### config.mk
export PLATFORM = asap7
export DESIGN_NAME = uart_link_arbiter_flat
export DESIGN_NICKNAME = d
export VERILOG_FILES = /design/src/rtl/uart_link_arbiter_if.sv /design/src/rtl/uart_link_arbiter.sv /design/src/flat_wrapper.sv
export SDC_FILE = /design/constraint.sdc
export NUM_CORES = 1
export LEC_CHECK = 0
export BUFFER_PORTS_ARGS = -buffer_cell BUFx4_ASAP7_75t_R
export CORE_MARGIN = 1
export CORE_UTILIZATION = 33
export CORNER = BC
export DETAILED_ROUTE_END_ITERATION = 8
export PLACE_DENSITY = 0.75
export SETUP_SLACK_MARGIN = 40.0
export SYNTH_ARGS = -nofsm -noshare
export SYNTH_HDL_FRONTEND = slang
export SYNTH_SLANG_ARGS = --single-unit
### constraint.sdc
# times in ps, capacitances in fF
create_clock -name clk -period 150 [get_ports clk]
set_clock_uncertainty 20 [all_clocks]
set_input_delay 30 -clock clk [delete_from_list [all_inputs] [get_ports clk]]
set_output_delay 30 -clock clk [all_outputs]
set_load 0.5 [all_outputs]
### src/rtl/uart_link_arbiter_if.sv
// ---------------------------------------------------------------------------
// uart_link_arbiter_if
// Groups all handshake and bus signals between the two link requesters
// (instruction fetcher F, load/store unit M), the UART and the arbiter.
//   slave  : the arbiter's view. It receives requests, releases, transmit
//            controls and UART strobes. It drives the muxed UART controls,
//            grants, gated strobes, stop_f and timeout.
//   master : the environment's view (requesters plus UART), the mirror image.
// Signals:
//   req_f/req_m          level requests
//   done_f/done_m        one-cycle release pulses
//   tx_start_f/m (low)   requester transmit starts
//   tx_data_f/m [7:0]    requester transmit bytes
//   uart_tx_done         UART byte-complete strobe
//   uart_rx_do           UART byte-valid strobe
//   uart_tx_start (low)  muxed transmit start to the UART
//   uart_tx_data [7:0]   muxed transmit byte to the UART
//   gnt_f/gnt_m          registered, mutually exclusive grants
//   tx_done_f/m          gated byte-complete strobes per requester
//   rx_do_f/m            gated byte-valid strobes per requester
//   stop_f               holds the fetcher stopped while it is not the owner
//   timeout              one-cycle pulse when a grant is revoked for inactivity
// ---------------------------------------------------------------------------
interface uart_link_arbiter_if;
    logic       req_f;
    logic       req_m;
    logic       done_f;
    logic       done_m;
    logic       tx_start_f;
    logic       tx_start_m;
    logic [7:0] tx_data_f;
    logic [7:0] tx_data_m;
    logic       uart_tx_done;
    logic       uart_rx_do;
    logic       uart_tx_start;
    logic [7:0] uart_tx_data;
    logic       gnt_f;
    logic       gnt_m;
    logic       tx_done_f;
    logic       tx_done_m;
    logic       rx_do_f;
    logic       rx_do_m;
    logic       stop_f;
    logic       timeout;

    modport slave (
        input  req_f, req_m, done_f, done_m,
        input  tx_start_f, tx_start_m, tx_data_f, tx_data_m,
        input  uart_tx_done, uart_rx_do,
        output uart_tx_start, uart_tx_data,
        output gnt_f, gnt_m,
        output tx_done_f, tx_done_m, rx_do_f, rx_do_m,
        output stop_f, timeout
    );

    modport master (
        output req_f, req_m, done_f, done_m,
        output tx_start_f, tx_start_m, tx_data_f, tx_data_m,
        output uart_tx_done, uart_rx_do,
        input  uart_tx_start, uart_tx_data,
        input  gnt_f, gnt_m,
        input  tx_done_f, tx_done_m, rx_do_f, rx_do_m,
        input  stop_f, timeout
    );
endinterface

### src/rtl/uart_link_arbiter.sv
// ---------------------------------------------------------------------------
// uart_link_arbiter
// Shares one UART TX/RX link between the instruction fetcher (F) and the
// load/store unit (M). Only one owner holds the link at a time. The owner's
// transmit controls are muxed onto the UART, and the UART strobes are routed
// only to the owner. Every release passes through a one-cycle TURN state with
// no owner. On a tie in IDLE the port that did not own the link last wins.
// last_owner resets to F, so M wins the first tie.
//
// Ports:
//   clk    : sole clock, rising edge
//   reset  : synchronous, active-high reset
//   link   : uart_link_arbiter_if.slave, all handshake and bus signals
//
// Parameters:
//   TIMEOUT_CYCLES : inactivity limit in cycles for an owned link
//   CNT_W          : inactivity counter width, 2**CNT_W > TIMEOUT_CYCLES
//
// Optional feature macro: ARB_TIMEOUT_EN
//   defined   : an inactivity counter revokes a silent grant after
//               TIMEOUT_CYCLES owned cycles and pulses timeout.
//   undefined : no counter is built, timeout stays 0, and a grant persists
//               until done_x or reset.
// ---------------------------------------------------------------------------
module uart_link_arbiter #(
    parameter int unsigned TIMEOUT_CYCLES = 4096,
    parameter int unsigned CNT_W          = 13
) (
    input  logic                clk,
    input  logic                reset,
    uart_link_arbiter_if.slave  link
);

    typedef enum logic [1:0] {
        IDLE  = 2'b00,
        OWN_F = 2'b01,
        OWN_M = 2'b10,
        TURN  = 2'b11
    } state_e;

    state_e state_q, state_d;
    logic   last_m_q, last_m_d;    // 1'b1 when M was the most recent owner
    logic   gnt_f_q, gnt_m_q;
    logic   timeout_q, timeout_d;
    logic   expire_s;              // inactivity limit reached this cycle

`ifdef ARB_TIMEOUT_EN
    localparam logic [CNT_W-1:0] LIMIT = CNT_W'(TIMEOUT_CYCLES - 1);

    logic [CNT_W-1:0] cnt_q, cnt_d;
    logic             activity_s;

    assign activity_s = link.uart_tx_done | link.uart_rx_do;

    // Inactivity counter: runs only while owned. It stays zero outside
    // ownership, so every new grant starts counting from zero.
    always_comb begin
        cnt_d    = cnt_q;
        expire_s = 1'b0;
        if ((state_q == OWN_F) || (state_q == OWN_M)) begin
            if (activity_s) begin
                cnt_d = {CNT_W{1'b0}};
            end else if (cnt_q == LIMIT) begin
                cnt_d    = {CNT_W{1'b0}};
                expire_s = 1'b1;
            end else begin
                cnt_d = cnt_q + {{(CNT_W-1){1'b0}}, 1'b1};
            end
        end else begin
            cnt_d = {CNT_W{1'b0}};
        end
    end

    // Inactivity counter register
    always_ff @(posedge clk) begin
        if (reset) begin
            cnt_q <= {CNT_W{1'b0}};
        end else begin
            cnt_q <= cnt_d;
        end
    end
`else
    assign expire_s = 1'b0;
`endif

    // Arbitration next-state: tie-break on last owner, release on done or expiry
    always_comb begin
        state_d   = state_q;
        last_m_d  = last_m_q;
        timeout_d = 1'b0;
        case (state_q)
            IDLE: begin
                if (link.req_f && link.req_m) begin
                    state_d = last_m_q ? OWN_F : OWN_M;
                end else if (link.req_f) begin
                    state_d = OWN_F;
                end else if (link.req_m) begin
                    state_d = OWN_M;
                end else begin
                    state_d = IDLE;
                end
            end
            OWN_F: begin
                // done_m from the non-owner and a dropped req_f are ignored
                if (link.done_f) begin
                    state_d  = TURN;
                    last_m_d = 1'b0;
                end else if (expire_s) begin
                    state_d   = TURN;
                    last_m_d  = 1'b0;
                    timeout_d = 1'b1;
                end else begin
                    state_d = OWN_F;
                end
            end
            OWN_M: begin
                if (link.done_m) begin
                    state_d  = TURN;
                    last_m_d = 1'b1;
                end else if (expire_s) begin
                    state_d   = TURN;
                    last_m_d  = 1'b1;
                    timeout_d = 1'b1;
                end else begin
                    state_d = OWN_M;
                end
            end
            TURN: begin
                state_d = IDLE;
            end
            default: begin
                state_d = IDLE;
            end
        endcase
    end

    // State, last-owner, grant and timeout registers
    always_ff @(posedge clk) begin
        if (reset) begin
            state_q   <= IDLE;
            last_m_q  <= 1'b0;
            gnt_f_q   <= 1'b0;
            gnt_m_q   <= 1'b0;
            timeout_q <= 1'b0;
        end else begin
            state_q   <= state_d;
            last_m_q  <= last_m_d;
            gnt_f_q   <= (state_d == OWN_F);
            gnt_m_q   <= (state_d == OWN_M);
            timeout_q <= timeout_d;
        end
    end

    // Link mux and strobe gating, combinational from the registered state
    always_comb begin
        link.uart_tx_start = 1'b1;
        link.uart_tx_data  = 8'h00;
        link.rx_do_f       = 1'b0;
        link.tx_done_f     = 1'b0;
        link.rx_do_m       = 1'b0;
        link.tx_done_m     = 1'b0;
        case (state_q)
            OWN_F: begin
                link.uart_tx_start = link.tx_start_f;
                link.uart_tx_data  = link.tx_data_f;
                link.rx_do_f       = link.uart_rx_do;
                link.tx_done_f     = link.uart_tx_done;
            end
            OWN_M: begin
                link.uart_tx_start = link.tx_start_m;
                link.uart_tx_data  = link.tx_data_m;
                link.rx_do_m       = link.uart_rx_do;
                link.tx_done_m     = link.uart_tx_done;
            end
            default: begin
                link.uart_tx_start = 1'b1;
                link.uart_tx_data  = 8'h00;
            end
        endcase
    end

    assign link.gnt_f   = gnt_f_q;
    assign link.gnt_m   = gnt_m_q;
    // The fetcher is held stopped in IDLE and TURN too, so it restarts cleanly on each grant
    assign link.stop_f  = (state_q != OWN_F);
    assign link.timeout = timeout_q;

endmodule

### src/flat_wrapper.sv
// flat-port wrapper written by rule: the top's interface ports become plain ports
module uart_link_arbiter_flat 
#(
    parameter int unsigned TIMEOUT_CYCLES = 4096,
    parameter int unsigned CNT_W          = 13
)
  (clk, reset, link_req_f, link_req_m, link_done_f, link_done_m, link_tx_start_f, link_tx_start_m, link_tx_data_f, link_tx_data_m, link_uart_tx_done, link_uart_rx_do, link_uart_tx_start, link_uart_tx_data, link_gnt_f, link_gnt_m, link_tx_done_f, link_tx_done_m, link_rx_do_f, link_rx_do_m, link_stop_f, link_timeout);
  uart_link_arbiter_if link_i ();
  input  logic clk;
  input  logic reset;
  input wire logic [$bits(link_i.req_f)-1:0] link_req_f;
  input wire logic [$bits(link_i.req_m)-1:0] link_req_m;
  input wire logic [$bits(link_i.done_f)-1:0] link_done_f;
  input wire logic [$bits(link_i.done_m)-1:0] link_done_m;
  input wire logic [$bits(link_i.tx_start_f)-1:0] link_tx_start_f;
  input wire logic [$bits(link_i.tx_start_m)-1:0] link_tx_start_m;
  input wire logic [$bits(link_i.tx_data_f)-1:0] link_tx_data_f;
  input wire logic [$bits(link_i.tx_data_m)-1:0] link_tx_data_m;
  input wire logic [$bits(link_i.uart_tx_done)-1:0] link_uart_tx_done;
  input wire logic [$bits(link_i.uart_rx_do)-1:0] link_uart_rx_do;
  output wire logic [$bits(link_i.uart_tx_start)-1:0] link_uart_tx_start;
  output wire logic [$bits(link_i.uart_tx_data)-1:0] link_uart_tx_data;
  output wire logic [$bits(link_i.gnt_f)-1:0] link_gnt_f;
  output wire logic [$bits(link_i.gnt_m)-1:0] link_gnt_m;
  output wire logic [$bits(link_i.tx_done_f)-1:0] link_tx_done_f;
  output wire logic [$bits(link_i.tx_done_m)-1:0] link_tx_done_m;
  output wire logic [$bits(link_i.rx_do_f)-1:0] link_rx_do_f;
  output wire logic [$bits(link_i.rx_do_m)-1:0] link_rx_do_m;
  output wire logic [$bits(link_i.stop_f)-1:0] link_stop_f;
  output wire logic [$bits(link_i.timeout)-1:0] link_timeout;
  assign link_i.req_f = link_req_f;
  assign link_i.req_m = link_req_m;
  assign link_i.done_f = link_done_f;
  assign link_i.done_m = link_done_m;
  assign link_i.tx_start_f = link_tx_start_f;
  assign link_i.tx_start_m = link_tx_start_m;
  assign link_i.tx_data_f = link_tx_data_f;
  assign link_i.tx_data_m = link_tx_data_m;
  assign link_i.uart_tx_done = link_uart_tx_done;
  assign link_i.uart_rx_do = link_uart_rx_do;
  assign link_uart_tx_start = link_i.uart_tx_start;
  assign link_uart_tx_data = link_i.uart_tx_data;
  assign link_gnt_f = link_i.gnt_f;
  assign link_gnt_m = link_i.gnt_m;
  assign link_tx_done_f = link_i.tx_done_f;
  assign link_tx_done_m = link_i.tx_done_m;
  assign link_rx_do_f = link_i.rx_do_f;
  assign link_rx_do_m = link_i.rx_do_m;
  assign link_stop_f = link_i.stop_f;
  assign link_timeout = link_i.timeout;
  uart_link_arbiter #(.TIMEOUT_CYCLES(TIMEOUT_CYCLES), .CNT_W(CNT_W)) u_core (.clk(clk), .reset(reset), .link(link_i));
endmodule
### asap7_excerpts/config.mk
# Some lines of asap7/config.mk
# The design's config.mk overrides what is set with ?=.
export DONT_USE_CELLS          = *x1p*_ASAP7* *xp*_ASAP7*
export DONT_USE_CELLS          += SDF* ICG*
export MIN_ROUTING_LAYER       ?= M2
export MIN_CLK_ROUTING_LAYER   ?= M4
export MAX_ROUTING_LAYER       ?= M7
### asap7_excerpts/tech.lef
# Some lines of asap7/lef/asap7_tech_1x_201209.lef
LAYER M1
  TYPE ROUTING ;
  DIRECTION VERTICAL ;
  PITCH 0.036 ;
  WIDTH 0.018 ;
END M1
LAYER M2
  TYPE ROUTING ;
  DIRECTION HORIZONTAL ;
  WIDTH 0.018 ;
  PITCH 0.045 0.036 ;
END M2
LAYER M3
  TYPE ROUTING ;
  DIRECTION VERTICAL ;
  PITCH 0.036 ;
  WIDTH 0.018 ;
END M3
LAYER M4
  TYPE ROUTING ;
  DIRECTION HORIZONTAL ;
  PITCH 0.048 ;
  WIDTH 0.024 ;
END M4
LAYER M5
  TYPE ROUTING ;
  DIRECTION VERTICAL ;
  PITCH 0.048 ;
  WIDTH 0.024 ;
END M5
LAYER M6
  TYPE ROUTING ;
  DIRECTION HORIZONTAL ;
  PITCH 0.064 ;
  WIDTH 0.032 ;
END M6
LAYER M7
  TYPE ROUTING ;
  DIRECTION VERTICAL ;
  PITCH 0.064 ;
  WIDTH 0.032 ;
  TYPE ROUTING ;
  DIRECTION VERTICAL ;
END M7
# Some lines of asap7/lef/asap7sc7p5t_28_R_1x_220121a.lef
SITE asap7sc7p5t
  CLASS CORE ;
  SIZE 0.054 BY 0.270 ;
END asap7sc7p5t
### asap7_excerpts/setRC.tcl
# Some lines of asap7/setRC.tcl
# kohm/um and fF/um, for estimates until the routed wires are extracted.
set_layer_rc -layer M2 -resistance 4.62311E-02 -capacitance 1.84542E-01
set_layer_rc -layer M3 -resistance 3.63251E-02 -capacitance 1.53955E-01
set_layer_rc -layer M4 -resistance 2.03083E-02 -capacitance 1.89434E-01
set_layer_rc -layer M5 -resistance 1.93005E-02 -capacitance 1.71593E-01
set_layer_rc -layer M6 -resistance 1.18619E-02 -capacitance 1.76146E-01
set_layer_rc -layer M7 -resistance 1.25311E-02 -capacitance 1.47030E-01
set_wire_rc -signal -resistance 3.23151E-02 -capacitance 1.73323E-01
set_wire_rc -clock -resistance 5.13971E-02 -capacitance 1.44549E-01
### asap7_excerpts/cells.lib
/* Parts of the Liberty data used for synthesis and timing (excerpt, values as in the source).
   Cells: for some kinds of gate, the type with the most instances after synthesis (run 1). Some
   cells of the worst setup path after synthesis (run 1) are included. Delay tables are given for
   some arcs of that path. All files have the units and conditions of the first. Other cells,
   attributes and tables are omitted. */
/* asap7/lib/NLDM/asap7sc7p5t_AO_RVT_FF_nldm_211120.lib.gz */
library (asap7sc7p5t_AO_RVT_FF_nldm_211120) {
  delay_model : table_lookup;
  capacitive_load_unit (1,ff);
  leakage_power_unit : "1pW";
  time_unit : "1ps";
  voltage_unit : "1V";
  nom_temperature : 0;
  nom_voltage : 0.77;
  operating_conditions (PVT_0P77V_0C) {
    process : 1;
    temperature : 0;
    voltage : 0.77;
  }
  cell (AO22x1_ASAP7_75t_R) {
    area : 0.13122;
    leakage_power () {
      value : 71.8776;
    }
    pin (Y) {
      direction : output;
      function : "(A1 * A2) + (B1 * B2)";
      max_capacitance : 46.08;
    }
    pin (A1) {
      direction : input;
      capacitance : 0.415121;
    }
    pin (A2) {
      direction : input;
      capacitance : 0.451093;
    }
    pin (B1) {
      direction : input;
      capacitance : 0.439486;
    }
    pin (B2) {
      direction : input;
      capacitance : 0.466129;
    }
  }
}
/* asap7/lib/NLDM/asap7sc7p5t_INVBUF_RVT_FF_nldm_220122.lib.gz */
library (asap7sc7p5t_INVBUF_RVT_FF_nldm_211120) {
  lu_table_template (delay_template_7x7_x1) {
    variable_1 : input_net_transition;
    variable_2 : total_output_net_capacitance;
  }
  cell (INVx1_ASAP7_75t_R) {
    area : 0.04374;
    leakage_power () {
      value : 32.6162;
    }
    pin (Y) {
      direction : output;
      function : "!A";
      max_capacitance : 46.08;
    }
    pin (A) {
      direction : input;
      capacitance : 0.683716;
    }
  }
  cell (INVx4_ASAP7_75t_R) {
    area : 0.08748;
    pin (Y) {
      direction : output;
      function : "!A";
      max_capacitance : 184.32;
      timing () {
        related_pin : "A";
        timing_sense : negative_unate;
        timing_type : combinational;
        cell_rise (delay_template_7x7_x1) {
          index_1 ("5, 10, 20, 40, 80, 160, 320");
          index_2 ("2.88, 5.76, 11.52, 23.04, 46.08, 92.16, 184.32");
          values ( \
            "4.96715, 6.92982, 10.8259, 18.5034, 33.8293, 64.4853, 125.813", \
            "6.37304, 8.66203, 12.5825, 20.2706, 35.6585, 66.3182, 127.541", \
            "8.36715, 11.3592, 15.9754, 23.7326, 39.1023, 69.7476, 131.038", \
            "11.0882, 15.041, 21.2557, 30.6438, 46.227, 76.6859, 138.175", \
            "14.8616, 20.26, 28.5078, 41.0482, 59.808, 90.3756, 151.454", \
            "20.4777, 27.5281, 38.6794, 55.2706, 80.6182, 118.057, 180.04", \
            "28.8855, 38.342, 52.9133, 75.3849, 109.397, 159.118, 234.231" \
          );
        }
      }
    }
    pin (A) {
      direction : input;
      capacitance : 2.5933;
    }
  }
}
/* asap7/lib/NLDM/asap7sc7p5t_OA_RVT_FF_nldm_211120.lib.gz */
library (asap7sc7p5t_OA_RVT_FF_nldm_211120) {
  lu_table_template (delay_template_7x7_x1) {
    variable_1 : input_net_transition;
    variable_2 : total_output_net_capacitance;
  }
  cell (OA21x2_ASAP7_75t_R) {
    area : 0.10206;
    leakage_power () {
      value : 118.393;
    }
    pin (Y) {
      direction : output;
      function : "(A1 * B) + (A2 * B)";
      max_capacitance : 92.16;
      timing () {
        related_pin : "A2";
        timing_sense : positive_unate;
        timing_type : combinational;
        cell_rise (delay_template_7x7_x1) {
          index_1 ("5, 10, 20, 40, 80, 160, 320");
          index_2 ("1.44, 2.88, 5.76, 11.52, 23.04, 46.08, 92.16");
          values ( \
            "15.2143, 17.7537, 22.1247, 30.0631, 45.4002, 75.8248, 136.576", \
            "16.5926, 19.1316, 23.4977, 31.4478, 46.7988, 77.2226, 137.975", \
            "19.3188, 21.8512, 26.2193, 34.1652, 49.5141, 79.9477, 140.704", \
            "23.0486, 25.6471, 30.0836, 38.1596, 53.4996, 83.9296, 144.691", \
            "27.9889, 30.6304, 35.08, 43.1209, 58.5988, 89.0958, 149.844", \
            "34.1235, 36.9987, 41.5767, 49.6588, 64.9275, 95.4723, 156.282", \
            "41.4966, 44.7201, 49.645, 57.9895, 73.3779, 103.632, 164.604" \
          );
        }
      }
    }
    pin (A1) {
      direction : input;
      capacitance : 0.618357;
    }
    pin (A2) {
      direction : input;
      capacitance : 0.64849;
    }
    pin (B) {
      direction : input;
      capacitance : 0.636321;
    }
  }
}
/* asap7/lib/NLDM/asap7sc7p5t_SIMPLE_RVT_FF_nldm_211120.lib.gz */
library (asap7sc7p5t_SIMPLE_RVT_FF_nldm_250407) {
  lu_table_template (delay_template_7x7) {
    variable_1 : input_net_transition;
    variable_2 : total_output_net_capacitance;
  }
  cell (AND2x2_ASAP7_75t_R) {
    area : 0.08748;
    pin (Y) {
      direction : output;
      function : "(A * B)";
      max_capacitance : 92.16;
      timing () {
        related_pin : "A";
        timing_sense : positive_unate;
        timing_type : combinational;
        cell_fall (delay_template_7x7) {
          index_1 ("5, 10, 20, 40, 80, 160, 320");
          index_2 ("1.44, 2.88, 5.76, 11.52, 23.04, 46.08, 92.16");
          values ( \
            "14.7889, 17.0451, 20.8803, 27.86, 41.3652, 68.1907, 121.715", \
            "16.4898, 18.7461, 22.5859, 29.5735, 43.0813, 69.8785, 123.438", \
            "19.8157, 22.0731, 25.917, 32.9184, 46.4411, 73.2667, 126.787", \
            "25.0816, 27.4386, 31.3662, 38.4146, 51.9648, 78.7589, 132.277", \
            "32.54, 35.0937, 39.1746, 46.3279, 59.9448, 86.7175, 140.217", \
            "43.3031, 46.1448, 50.5439, 57.8752, 71.442, 98.2539, 151.8", \
            "59.4116, 62.6412, 67.507, 75.2738, 89.032, 115.719, 169.205" \
          );
        }
      }
    }
    pin (A) {
      direction : input;
      capacitance : 0.565527;
    }
    pin (B) {
      direction : input;
      capacitance : 0.577011;
    }
  }
  cell (AND3x1_ASAP7_75t_R) {
    area : 0.08748;
    cell_leakage_power : 64.4823;
    leakage_power () {
      value : 64.4823;
    }
    pin (Y) {
      direction : output;
      function : "(A * B * C)";
      max_capacitance : 46.08;
    }
    pin (A) {
      direction : input;
      capacitance : 0.653322;
    }
    pin (B) {
      direction : input;
      capacitance : 0.612447;
    }
    pin (C) {
      direction : input;
      capacitance : 0.645417;
    }
  }
}
/* asap7/lib/NLDM/asap7sc7p5t_SEQ_RVT_FF_nldm_220123.lib */
library (asap7sc7p5t_SEQ_RVT_FF_nldm_220123) {
  cell (DFFHQNx1_ASAP7_75t_R) {
    area : 0.2916;
    leakage_power () {
      value : 150.698;
    }
    pin (QN) {
      direction : output;
      function : "IQN";
      max_capacitance : 46.08;
    }
    pin (CLK) {
      direction : input;
      capacitance : 0.52201;
    }
    pin (D) {
      direction : input;
      capacitance : 0.62135;
    }
    ff (IQN,IQNN) {
      clocked_on : "CLK";
      next_state : "!D";
    }
  }
}
## Cells and area after synthesis (run 1), for the excerpt's cell types

Cells by type:

| library cell | count | total area (sq um) |
|---|---|---|
| AO22x1 | 8 | 1.050 |
| INVx1 | 7 | 0.306 |
| DFFHQNx1 | 5 | 1.458 |
| OA21x2 | 4 | 0.408 |
| AND3x1 | 4 | 0.350 |
| AND2x2 | 2 | 0.175 |
| INVx4 | 1 | 0.087 |
| other types (13) | 16 | 1.779 |
| all cells | 47 | 5.613 |

## Slew, load and delay along the worst setup path after synthesis (run 1)

OpenSTA, ideal clock, no wires.

| start of the path | value |
|---|---|
| path type | register to output |
| launch clock arrival | 0.0 ps |

Arcs:

| library cell | arc | edge in and out | slew at the input (ps) | output load (fF) | cell delay (ps) |
|---|---|---|---|---|---|
| DFFHQNx1 | CLK to QN | rise to rise | 0.0 | 5.90 | 50.5 |
| INVx1 | A to Y | rise to fall | 42.8 | 3.13 | 19.8 |
| AND2x2 | A to Y | fall to fall | 24.7 | 6.20 | 27.7 |
| INVx4 | A to Y | fall to rise | 18.8 | 1.15 | 6.4 |
| OA21x2 | A2 to Y | rise to rise | 7.1 | 0.50 | 14.1 |

| end of the path | value |
|---|---|
| arrival time | 118.6 ps |
| data required time | 100.0 ps |
| slack | -18.6 ps |

==> impl_metrics.json, run 1 <==
{
  "status": "finished with violations",
  "rsz0062_at_grt": "true",
  "worstPathRequired_ps": 100,
  "dieWidth_um": 6.12,
  "io_buffers": 41,
  "dr.pass1.iters": 2,
  "ys_ff_latch": 5,
  "cpPeakStageDelay_ps": 48,
  "drt-m2-wl_um": 73,
  "violations": "negative setup slack",
  "clk_pin_slew_ps": 11,
  "synth_cell_types": 20,
  "ant_nets": 0,
  "path_class": "register to output pin",
  "via_per_inst": 5.08,
  "syn_area_um2": 5.61,
  "cts_sinks": 5,
  "startpoint_type": "register",
  "grt_max_degree": 9,
  "dp.cells": 120,
  "yosys_warnings": 1,
  "num_io_pins": 43,
  "cts_root_buffer": "BUFx2",
  "ys_seq_area_share_pct": 26.0,
  "whs_ps": 7.25,
  "grt.total_usage_pct": 6.39,
  "grt_pass1_vias": 641,
  "gp_congestion": 0.502,
  "cts_tree": "done",
  "max_freq_ghz": 5.25,
  "clkLatencyLatePin_ps": 27,
  "setup_viol": 19,
  "num_rows": 14,
  "power.density_nw_per_um2": 26400,
  "post-route-period-util_pct": 127,
  "gr-total-overflow": 0,
  "routed_wl_um": 193,
  "drv_slew": 0,
  "vdd_drop_max_v": 0.00740,
  "fin_ws_ps": -40.3,
  "dr_total_vias": 666,
  "final_cell_area_um2": 12.8,
  "tns_ps": -576,
  "die_area_um2": 37.5,
  "yosysTopAreaCellShare_pct": 26.0,
  "dp_hpwl_um": 158,
  "cap_violations": 0,
  "floorplan.core_area_um2": 15.3,
  "crit_fanout": 5,
  "stdcell_count": 131,
  "nets": 130,
  "cpMaxStageDelayCell": "DFFHQNx2",
  "wl_m3_um": 75,
  "area_growth_pct": 129,
  "cp_cell_sequence": "INVx3 -> AND2x4 -> INVx4 -> OA21x2 -> BUFx6f",
  "cts_buffers": 3,
  "cts_htree_levels": 1,
  "syn_inst": 47,
  "hold_violations": 0,
  "relSlewSlack_pct": 90.6,
  "synth_area_leaders": "DFFHQNx1 26%, AO22x1 19%, OA21x2 7.3%, AND3x1 6.2%, INVx1 5.5%",
  "dieHeight_um": 6.12,
  "avgRoutedWirePerCell_um": 1.47,
  "initialDrtViolationCount": 13,
  "grt_pass1_wl_um": 296,
  "synth_nets": 73,
  "cts_buffer_depth": 2,
  "initial_utilization_pct": 36.7,
  "drive_above_1_share_pct": 78.6,
  "ys_async_sr_fraction_pct": 0,
  "post-route-min-period_ps": 190,
  "worstPathArrival_ps": 140,
  "tightest_slew_ps": 30.2,
  "synthFlopType": "DFFHQNx1",
  "syn_area_per_cell_um2": 0.119,
  "drc_errors": 0,
  "worstSetupEndpointType": "output pin",
  "dpl-instance-area_um2": 11.0,
  "fin_util_pct": 83.9,
  "leakagePower_nw": 9.39,
  "diodes": 0,
  "netlist.top_cell.by_area": "DFFHQNx1",
  "hold_path_class": "input pin to register",
  "m4_length_um": 36
}
==> synth_stat cells (2+ instances only) <==
cell type and number:
AND2x2 2, DFFHQNx1 5, AO22x1 8, AND3x1 4, NOR2x1 2, INVx1 7
OA21x2 4, AO21x1 3
==> final cells by class <==
type,count,area [µm²]
clock buffers,4,0.452
fillers,74,2.46
inverters,8,0.452
multi-input cells,32,3.81
flip-flops and latches,5,1.49
well taps,28,0.816
tie cells,1,0.0437
repair buffers,53,5.79
==> metrics by stage <==
stage | power [mW] | setup slack (ps)
after floorplan | 0.134 | -3.96
after global placement | 0.207 | -18.5
after detailed placement | 0.208 | -20.5
after CTS | 0.339 | -40.7
after global routing | 0.348 | -43.9
final | 0.339 | -40.3
==> worst paths after layout <==
check	from	end	slack, ps	cells past startpoint
setup / recovery	u_core.state_q[0]$_SDFF_PP0_	link_uart_tx_start	-40	5
hold / removal	reset	u_core.link.gnt_m$_SDFF_PP0_	7	3
setup reg to reg	u_core.state_q[0]$_SDFF_PP0_	u_core.link.gnt_f$_SDFF_PP0_	-23	7
hold reg to reg	u_core.last_m_q$_SDFFE_PP0P_	u_core.last_m_q$_SDFFE_PP0P_	44	3
==> state kept, by name, summed over array words and instances (netlist names) <==
register	cells
u_core.link.gnt_f	1
u_core.last_m_q	1
u_core.link.gnt_m	1
u_core.state_q	2
==> power breakdown <==
| part | total [mW] | switching (mW) | internal (mW) |
|---|---|---|---|
| clock | 0.0949 | 0.0238 | 0.0710 |
| sequential | 0.0694 | 0.00748 | 0.0619 |
| combinational | 0.174 | 0.0556 | 0.119 |
==> placed cells by master, fill, tap and decap left out, drive strengths merged <==
cell type,count
AND2,4
AND3,5
NAND2,2
DFFHQN,5
AO22,8
INV,8
AO21,4
TIELO,1
AOI211,1
OA21,4
OR3,1
BUF,57
OAI21,1
NOR2,2
==> repair_timing <==
action,4_1_cts,5_1_grt
pin swaps,17,9
hold buffers,1,0
setup buffers,5,0
endpoints found under the hold margin,3,0
gates cloned,1,0
resized for setup,35,1
setup endpoints to repair,21,21
==> worst max-delay path: cells and delay by family (launching register included) <==
| kind | cells | cell delay, ps |
|---|---|---|
| flip-flops | 1 | 48 |
| buffers and inverters | 3 | 28 |
| AND/OR/NAND/NOR | 1 | 18 |
| AO/OA/AOI/OAI | 1 | 17 |
==> metal layers <==
metal | vias to the layer above | part of all wire (%) | track usage, %
M1 | 274 | - | -
M2 | 332 | 38 | 13.3
M3 | 51 | 39 | 12.3
M4 | 9 | 19 | 3.90
M5 | 0 | 3.6 | 1.82
M6 | 0 | 0 | 0
M7 | - | 0 | 0
==> logic make-up (layout without fill, tap and decap cells) <==
family	after synthesis	in the layout	synth area share [%]
other cells	1	1	0.779
compound gates	18	18	37.7
simple gates	13	14	24.7
buf+inv	10	65	10.9
flops	5	5	26.0
Note: power is estimated with default switching activity, not from simulation.
==> run 2, diff against run 1 <==
- CORE_AREA: default -> 1 1 5.1 5.3
- CORE_MARGIN: 1 -> default
- CORE_UTILIZATION: 33 -> default
- DIE_AREA: default -> 0 0 6.1 6.3
- GPL_TIMING_DRIVEN: default -> 0
- PLACE_DENSITY: 0.75 -> 0.74
- clock period: 150 -> 200 ps (I/O delays scaled with it)
==> run 2 against run 1 <==
  * The run still ends with negative setup slack unresolved
  * Clock-buffer cell count did not move
  * Combinational power fell by 25%
  * Total power fell by 34%
  * Critical path type unchanged
  * Critical endpoint is now link_uart_tx_data[5]
  * Highest routed layer unchanged
==> impl_metrics.json, run 2 (synthesized netlist as in run 1, its figures left out) <==
{
  "status": "finished with violations",
  "violations": "negative setup slack",
  "area_growth_pct": 125,
  "cts_tree": "done",
  "grt_max_degree": 9,
  "die_area_um2": 38.4,
  "dr_total_vias": 644,
  "crit_fanout": 8,
  "clkLatencyLatePin_ps": 26,
  "hold_violations": 0,
  "dp_hpwl_um": 146,
  "worstSetupEndpointType": "output pin",
  "hold_path_class": "input pin to register",
  "whs_ps": 8.21,
  "io_buffers": 41,
  "vdd_drop_max_v": 0.00392,
  "switchingPower_mw": 0.0619,
  "worstPathRequired_ps": 140,
  "drv_slew": 0,
  "cts_root_buffer": "BUFx2",
  "comb_power_share_pct": 58.6,
  "num_rows": 15,
  "max_freq_ghz": 4.94,
  "final_common_cell": "BUFx4",
  "tightest_slew_ps": 30.1,
  "cap_violations": 0,
  "startpoint_type": "register",
  "routed_wl_um": 179,
  "relSlewSlack_pct": 90.6,
  "worstPathArrival_ps": 143,
  "grt_pass1_vias": 616,
  "place_ws_ps": 12.0,
  "nets": 128,
  "gp_congestion": 0.500,
  "dr.pass1.iters": 2,
  "via_per_inst": 4.92,
  "setup_viol": 8,
  "drive_above_1_share_pct": 78.2,
  "ant_nets": 0,
  "grt.total_usage_pct": 5.81,
  "clk_pin_slew_ps": 9,
  "largest-register": "u_core.state_q",
  "gr-total-overflow": 0,
  "cts_buffers": 3,
  "path_class": "register to output pin",
  "diodes": 0,
  "mostFrequentLayoutCells": "27 x BUFx4, 12 x BUFx6f, 8 x AO22x2",
  "fin_ws_ps": -2.51,
  "cts_buffer_depth": 2,
  "post-route-min-period_ps": 203,
  "post-route-period-util_pct": 101,
  "p_int_mw": 0.160,
  "dieWidth_um": 6.10,
  "power.density_nw_per_um2": 17600,
  "rsz0062_at_grt": "true",
  "drc_errors": 0,
  "floorplan.core_area_um2": 16.4,
  "leakagePower_nw": 9.22,
  "dieHeight_um": 6.30,
  "p_seq_share_pct": 22.5,
  "grt_pass1_wl_um": 273,
  "largest_register_ffs": 2,
  "num_io_pins": 43,
  "initial_utilization_pct": 34.2,
  "avgRoutedWirePerCell_um": 1.37,
  "cts_sinks": 5,
  "initialDrtViolationCount": 4,
  "cts_htree_levels": 1,
  "p_clk_share_pct": 18.8,
  "hold_buffers": 0,
  "netSwitchingFraction_pct": 27.9
}
==> run 2: power groups by stage <==
stage | sequential [mW] | clock, mW | combinational, mW
3_3_place_gp | 0.0523 | 0 | 0.0959
4_1_cts | 0.0500 | 0.0424 | 0.126
5_1_grt | 0.0504 | 0.0440 | 0.135
6_report | 0.0501 | 0.0418 | 0.130
2_1_floorplan | 0.0517 | 0 | 0.0482
3_5_place_dp | 0.0524 | 0 | 0.0962
==> run 2: final timing paths <==
check	from	to	slack, ps	cells after the start
worst min register to register	u_core.last_m_q$_SDFFE_PP0P_	u_core.last_m_q$_SDFFE_PP0P_	44	3
worst max register to register	u_core.state_q[0]$_SDFF_PP0_	u_core.link.gnt_f$_SDFF_PP0_	45	5
worst max-delay path	u_core.state_q[0]$_SDFF_PP0_	link_uart_tx_data[5]	-3	4
worst min-delay path	reset	u_core.link.gnt_m$_SDFF_PP0_	8	2
==> run 2: final cells by class <==
cell class | instances | area [µm²]
inverters | 8 | 0.437
clock buffers | 4 | 0.292
multi-input cells | 32 | 3.82
tie cells | 1 | 0.0437
plain buffers | 2 | 0.219
fillers | 69 | 3.78
well taps | 30 | 0.875
repair buffers | 49 | 5.47
flip-flops and latches | 5 | 1.47
==> run 2: through the flow <==
step	cells	power, mW	util, %	TNS [ps]	instance area [µm²]
after floorplan	47	0.0999	-	0	5.70
after global placement	118	0.148	65.6	0	10.8
after detailed placement	118	0.149	65.6	0	10.8
after CTS	130	0.218	75.6	-6.00	12.4
after global routing	131	0.229	77.0	-54.0	12.6
final	131	0.222	77.0	-15.5	12.6
==> run 2: worst max-delay path, stage by stage (launching register included) <==
cell      delay (ps)
DFFHQNx2          47
BUFx3             19
AND2x4            17
AO22x2            20
BUFx4f            12
==> run 2: timing repair <==
action	CTS	global route
resized for setup	32	4
pin swaps	11	2
setup buffers	7	1
endpoints found under the setup margin	14	14
gates cloned	1	0
==> run 2: layer usage <==
metal	up-vias	wire, µm	track usage, %	share of wire (%)
M1	270	-	-	-
M2	301	59	10.6	33
M3	50	77	11.1	43
M4	23	29	4.47	16
M5	0	12	2.39	6.7
M6	0	0	0	0
M7	-	0	0	0
==> run 3, diff against run 2 <==
- ABC_AREA: default -> 1
- CORE_AREA: 1 1 5.1 5.3 -> default
- CORE_MARGIN: default -> 1
- CORE_UTILIZATION: default -> 38
- DIE_AREA: 0 0 6.1 6.3 -> default
- PLACE_DENSITY: 0.74 -> 0.78
- SLEW_MARGIN: default -> 20
==> run 3 against run 2 <==
  * Global-route usage rose by 1.2 points
  * Routed wire length rose by 27%
  * Critical path depth rose by 1
  * Sequential power rose by 1%
  * Die area fell by 3.5%
  * Fmax fell by 5.1%
  * Synthesized area rose by 13%
  * Critical endpoint is now link_uart_tx_data[6]
  * Register-to-register slack got worse by 24 ps
  * The run still ends with negative setup slack unresolved
==> impl_metrics.json, run 3 <==
{
  "max_freq_ghz": 4.69,
  "largest-register": "u_core.state_q",
  "cts_htree_levels": 1,
  "post-route-period-util_pct": 107,
  "synth_most_common_cell": "INVx1",
  "worstPathRequired_ps": 140,
  "avgRoutedWirePerCell_um": 1.58,
  "syn_area_um2": 6.36,
  "fin_ws_ps": -13.3,
  "grt_pass1_wl_um": 321,
  "status": "finished with violations",
  "clk_pin_slew_ps": 10,
  "ys_top_cells_by_count": "10 x INVx1, 8 x AO22x1, 6 x NAND2x1",
  "synth_cell_types": 16,
  "drc_errors": 0,
  "drive_above_1_share_pct": 70.7,
  "violations": "negative setup slack",
  "post-route-min-period_ps": 213,
  "num_rows": 14,
  "area_growth_pct": 124,
  "hold_violations": 0,
  "dr.pass1.iters": 2,
  "rsz0062_at_grt": "true",
  "gr-total-overflow": 0,
  "routed_wl_um": 228,
  "ff2ff_setup_slack_ps": 21,
  "drv_slew": 0,
  "hold_buffers": 0,
  "relSlewSlack_pct": 89.1,
  "synth_nets": 81,
  "mostFrequentLayoutCells": "27 x BUFx4, 20 x BUFx6f, 10 x INVx1",
  "worstPathArrival_ps": 153,
  "syn_inst": 55,
  "power.density_nw_per_um2": 16400,
  "hold_path_class": "input pin to register",
  "synthFlopType": "DFFHQNx1",
  "ant_nets": 0,
  "clkLatencyLatePin_ps": 27,
  "cts_buffers": 3,
  "multi_input_area_um2": 4.05,
  "largest_register_ffs": 2,
  "initial_utilization_pct": 41.5,
  "dieHeight_um": 6.09,
  "dr_total_vias": 762,
  "via_per_inst": 5.29,
  "final_common_cell": "BUFx4",
  "floorplan.core_area_um2": 15.3,
  "synth_area_leaders": "DFFHQNx1 23%, AO22x1 17%, AOI21x1 9.2%, NAND2x1 8.3%, OAI21x1 7.3%",
  "dieWidth_um": 6.09,
  "vdd_drop_max_v": 0.00334,
  "tightest_slew_ps": 35.0,
  "cts_sinks": 5,
  "gp_congestion": 0.524,
  "register_area_um2": 1.49,
  "cap_violations": 0,
  "grt.total_usage_pct": 7.02,
  "leakagePower_nw": 10.6,
  "dpl-instance-area_um2": 11.4,
  "grt_pass1_vias": 771,
  "ys_seq_area_share_pct": 22.9,
  "final_cell_area_um2": 14.2,
  "syn_area_per_cell_um2": 0.116,
  "fillCellCount": 42,
  "cts_buffer_depth": 2,
  "nets": 143,
  "yosys_warnings": 1,
  "ys_async_sr_fraction_pct": 0,
  "num_io_pins": 43,
  "crit_fanout": 5,
  "die_area_um2": 37.1,
  "cts_tree": "done",
  "ys_ff_latch": 5,
  "startpoint_type": "register",
  "cts_root_buffer": "BUFx2",
  "initialDrtViolationCount": 8,
  "grt_max_degree": 10,
  "tns_ps": -147,
  "setup_viol": 14,
  "diodes": 0,
  "path_class": "register to output pin",
  "dp_hpwl_um": 158,
  "io_buffers": 41,
  "worstSetupEndpointType": "output pin",
  "yosysTopAreaCellShare_pct": 22.9,
  "netlist.top_cell.by_area": "DFFHQNx1"
}
## run 3: changes by cell type after synthesis, sizes merged
cell / previous run / this run
AND2: 3 / 0
OA21: 4 / 0
INV: 8 / 12
OR3: 1 / 0
NAND2: 2 / 7
AOI211: 1 / 0
OA22: 0 / 1
BUF: 2 / 3
AOI21: 0 / 5
OAI21: 1 / 4
NOR2: 2 / 4
AND3: 5 / 4
AO21: 4 / 1
## run 3: final timing paths
| check | endpoint | from | depth (start not counted) |
|---|---|---|---|
| worst max-delay path | link_uart_tx_data[6] | u_core.state_q[1]$_SDFF_PP0_ | 5 |
| worst min-delay path | u_core.last_m_q$_SDFFE_PP0P_ | reset | 2 |
| worst max register to register | u_core.state_q[1]$_SDFF_PP0_ | u_core.state_q[1]$_SDFF_PP0_ | 8 |
| worst min register to register | u_core.last_m_q$_SDFFE_PP0P_ | u_core.last_m_q$_SDFFE_PP0P_ | 2 |
## run 3: through the flow
step                      instances  hold slack [ps]  util, %  power (mW)  worst slack, ps
final                           144             3.30     93.0       0.233            -13.3
after floorplan                  55             14.7        -      0.0978             27.7
after detailed placement        124             30.9     74.4       0.144             2.52
after global placement          124             30.1     74.4       0.143             3.90
after global routing            144             3.48     93.0       0.240            -16.4
after CTS                       139             3.02     87.5       0.216            -10.5
## run 3: final cells by class
cell class / instances / share of cell area (%)
clock buffers: 4 / 2.05
well taps: 28 / 5.73
inverters: 12 / 4.30
multi-input cells: 34 / 28.5
plain buffers: 3 / 2.56
flip-flops and latches: 5 / 10.4
tie cells: 1 / 0.307
repair buffers: 57 / 46.2
## run 3: routing by layer
layer  wire (µm)  vias to the layer above  GRT usage (%)
M1             -                      301              -
M2            73                      384           12.8
M3           108                       63           14.7
M4            34                       14           4.37
M5            11                        0           2.43
M6             0                        0              0
M7             0                        -              0
## run 3: worst max-delay path, cell delays in order, from the launching register on
cell and delay [ps]:
DFFHQNx2 54, INVx4 11, NOR2x2 11, BUFx6f 17
AO22x2 20, BUFx6f 12
## run 3: repair_timing
action | CTS | global route
setup buffers | 10 | 5
resized for setup | 34 | 13
setup endpoints to repair | 14 | 17
pin swaps | 11 | 12
cloned | 1 | 0
## run 3: cell families after synthesis
family	count (synthesis)	synth area share, %
compound gates	19	36.7
buf+inv	15	15.4
other cells	1	0.688
simple gates	15	24.3
flops	5	22.9
## run 3: where the power goes
| part | leakage (nW) | switching, mW | total [mW] | internal [mW] |
|---|---|---|---|---|
| Clock | 0.174 | 0.0169 | 0.0431 | 0.0262 |
| Combinational | 9.49 | 0.0493 | 0.140 | 0.0903 |
| Sequential | 0.887 | 0.00582 | 0.0507 | 0.0448 |
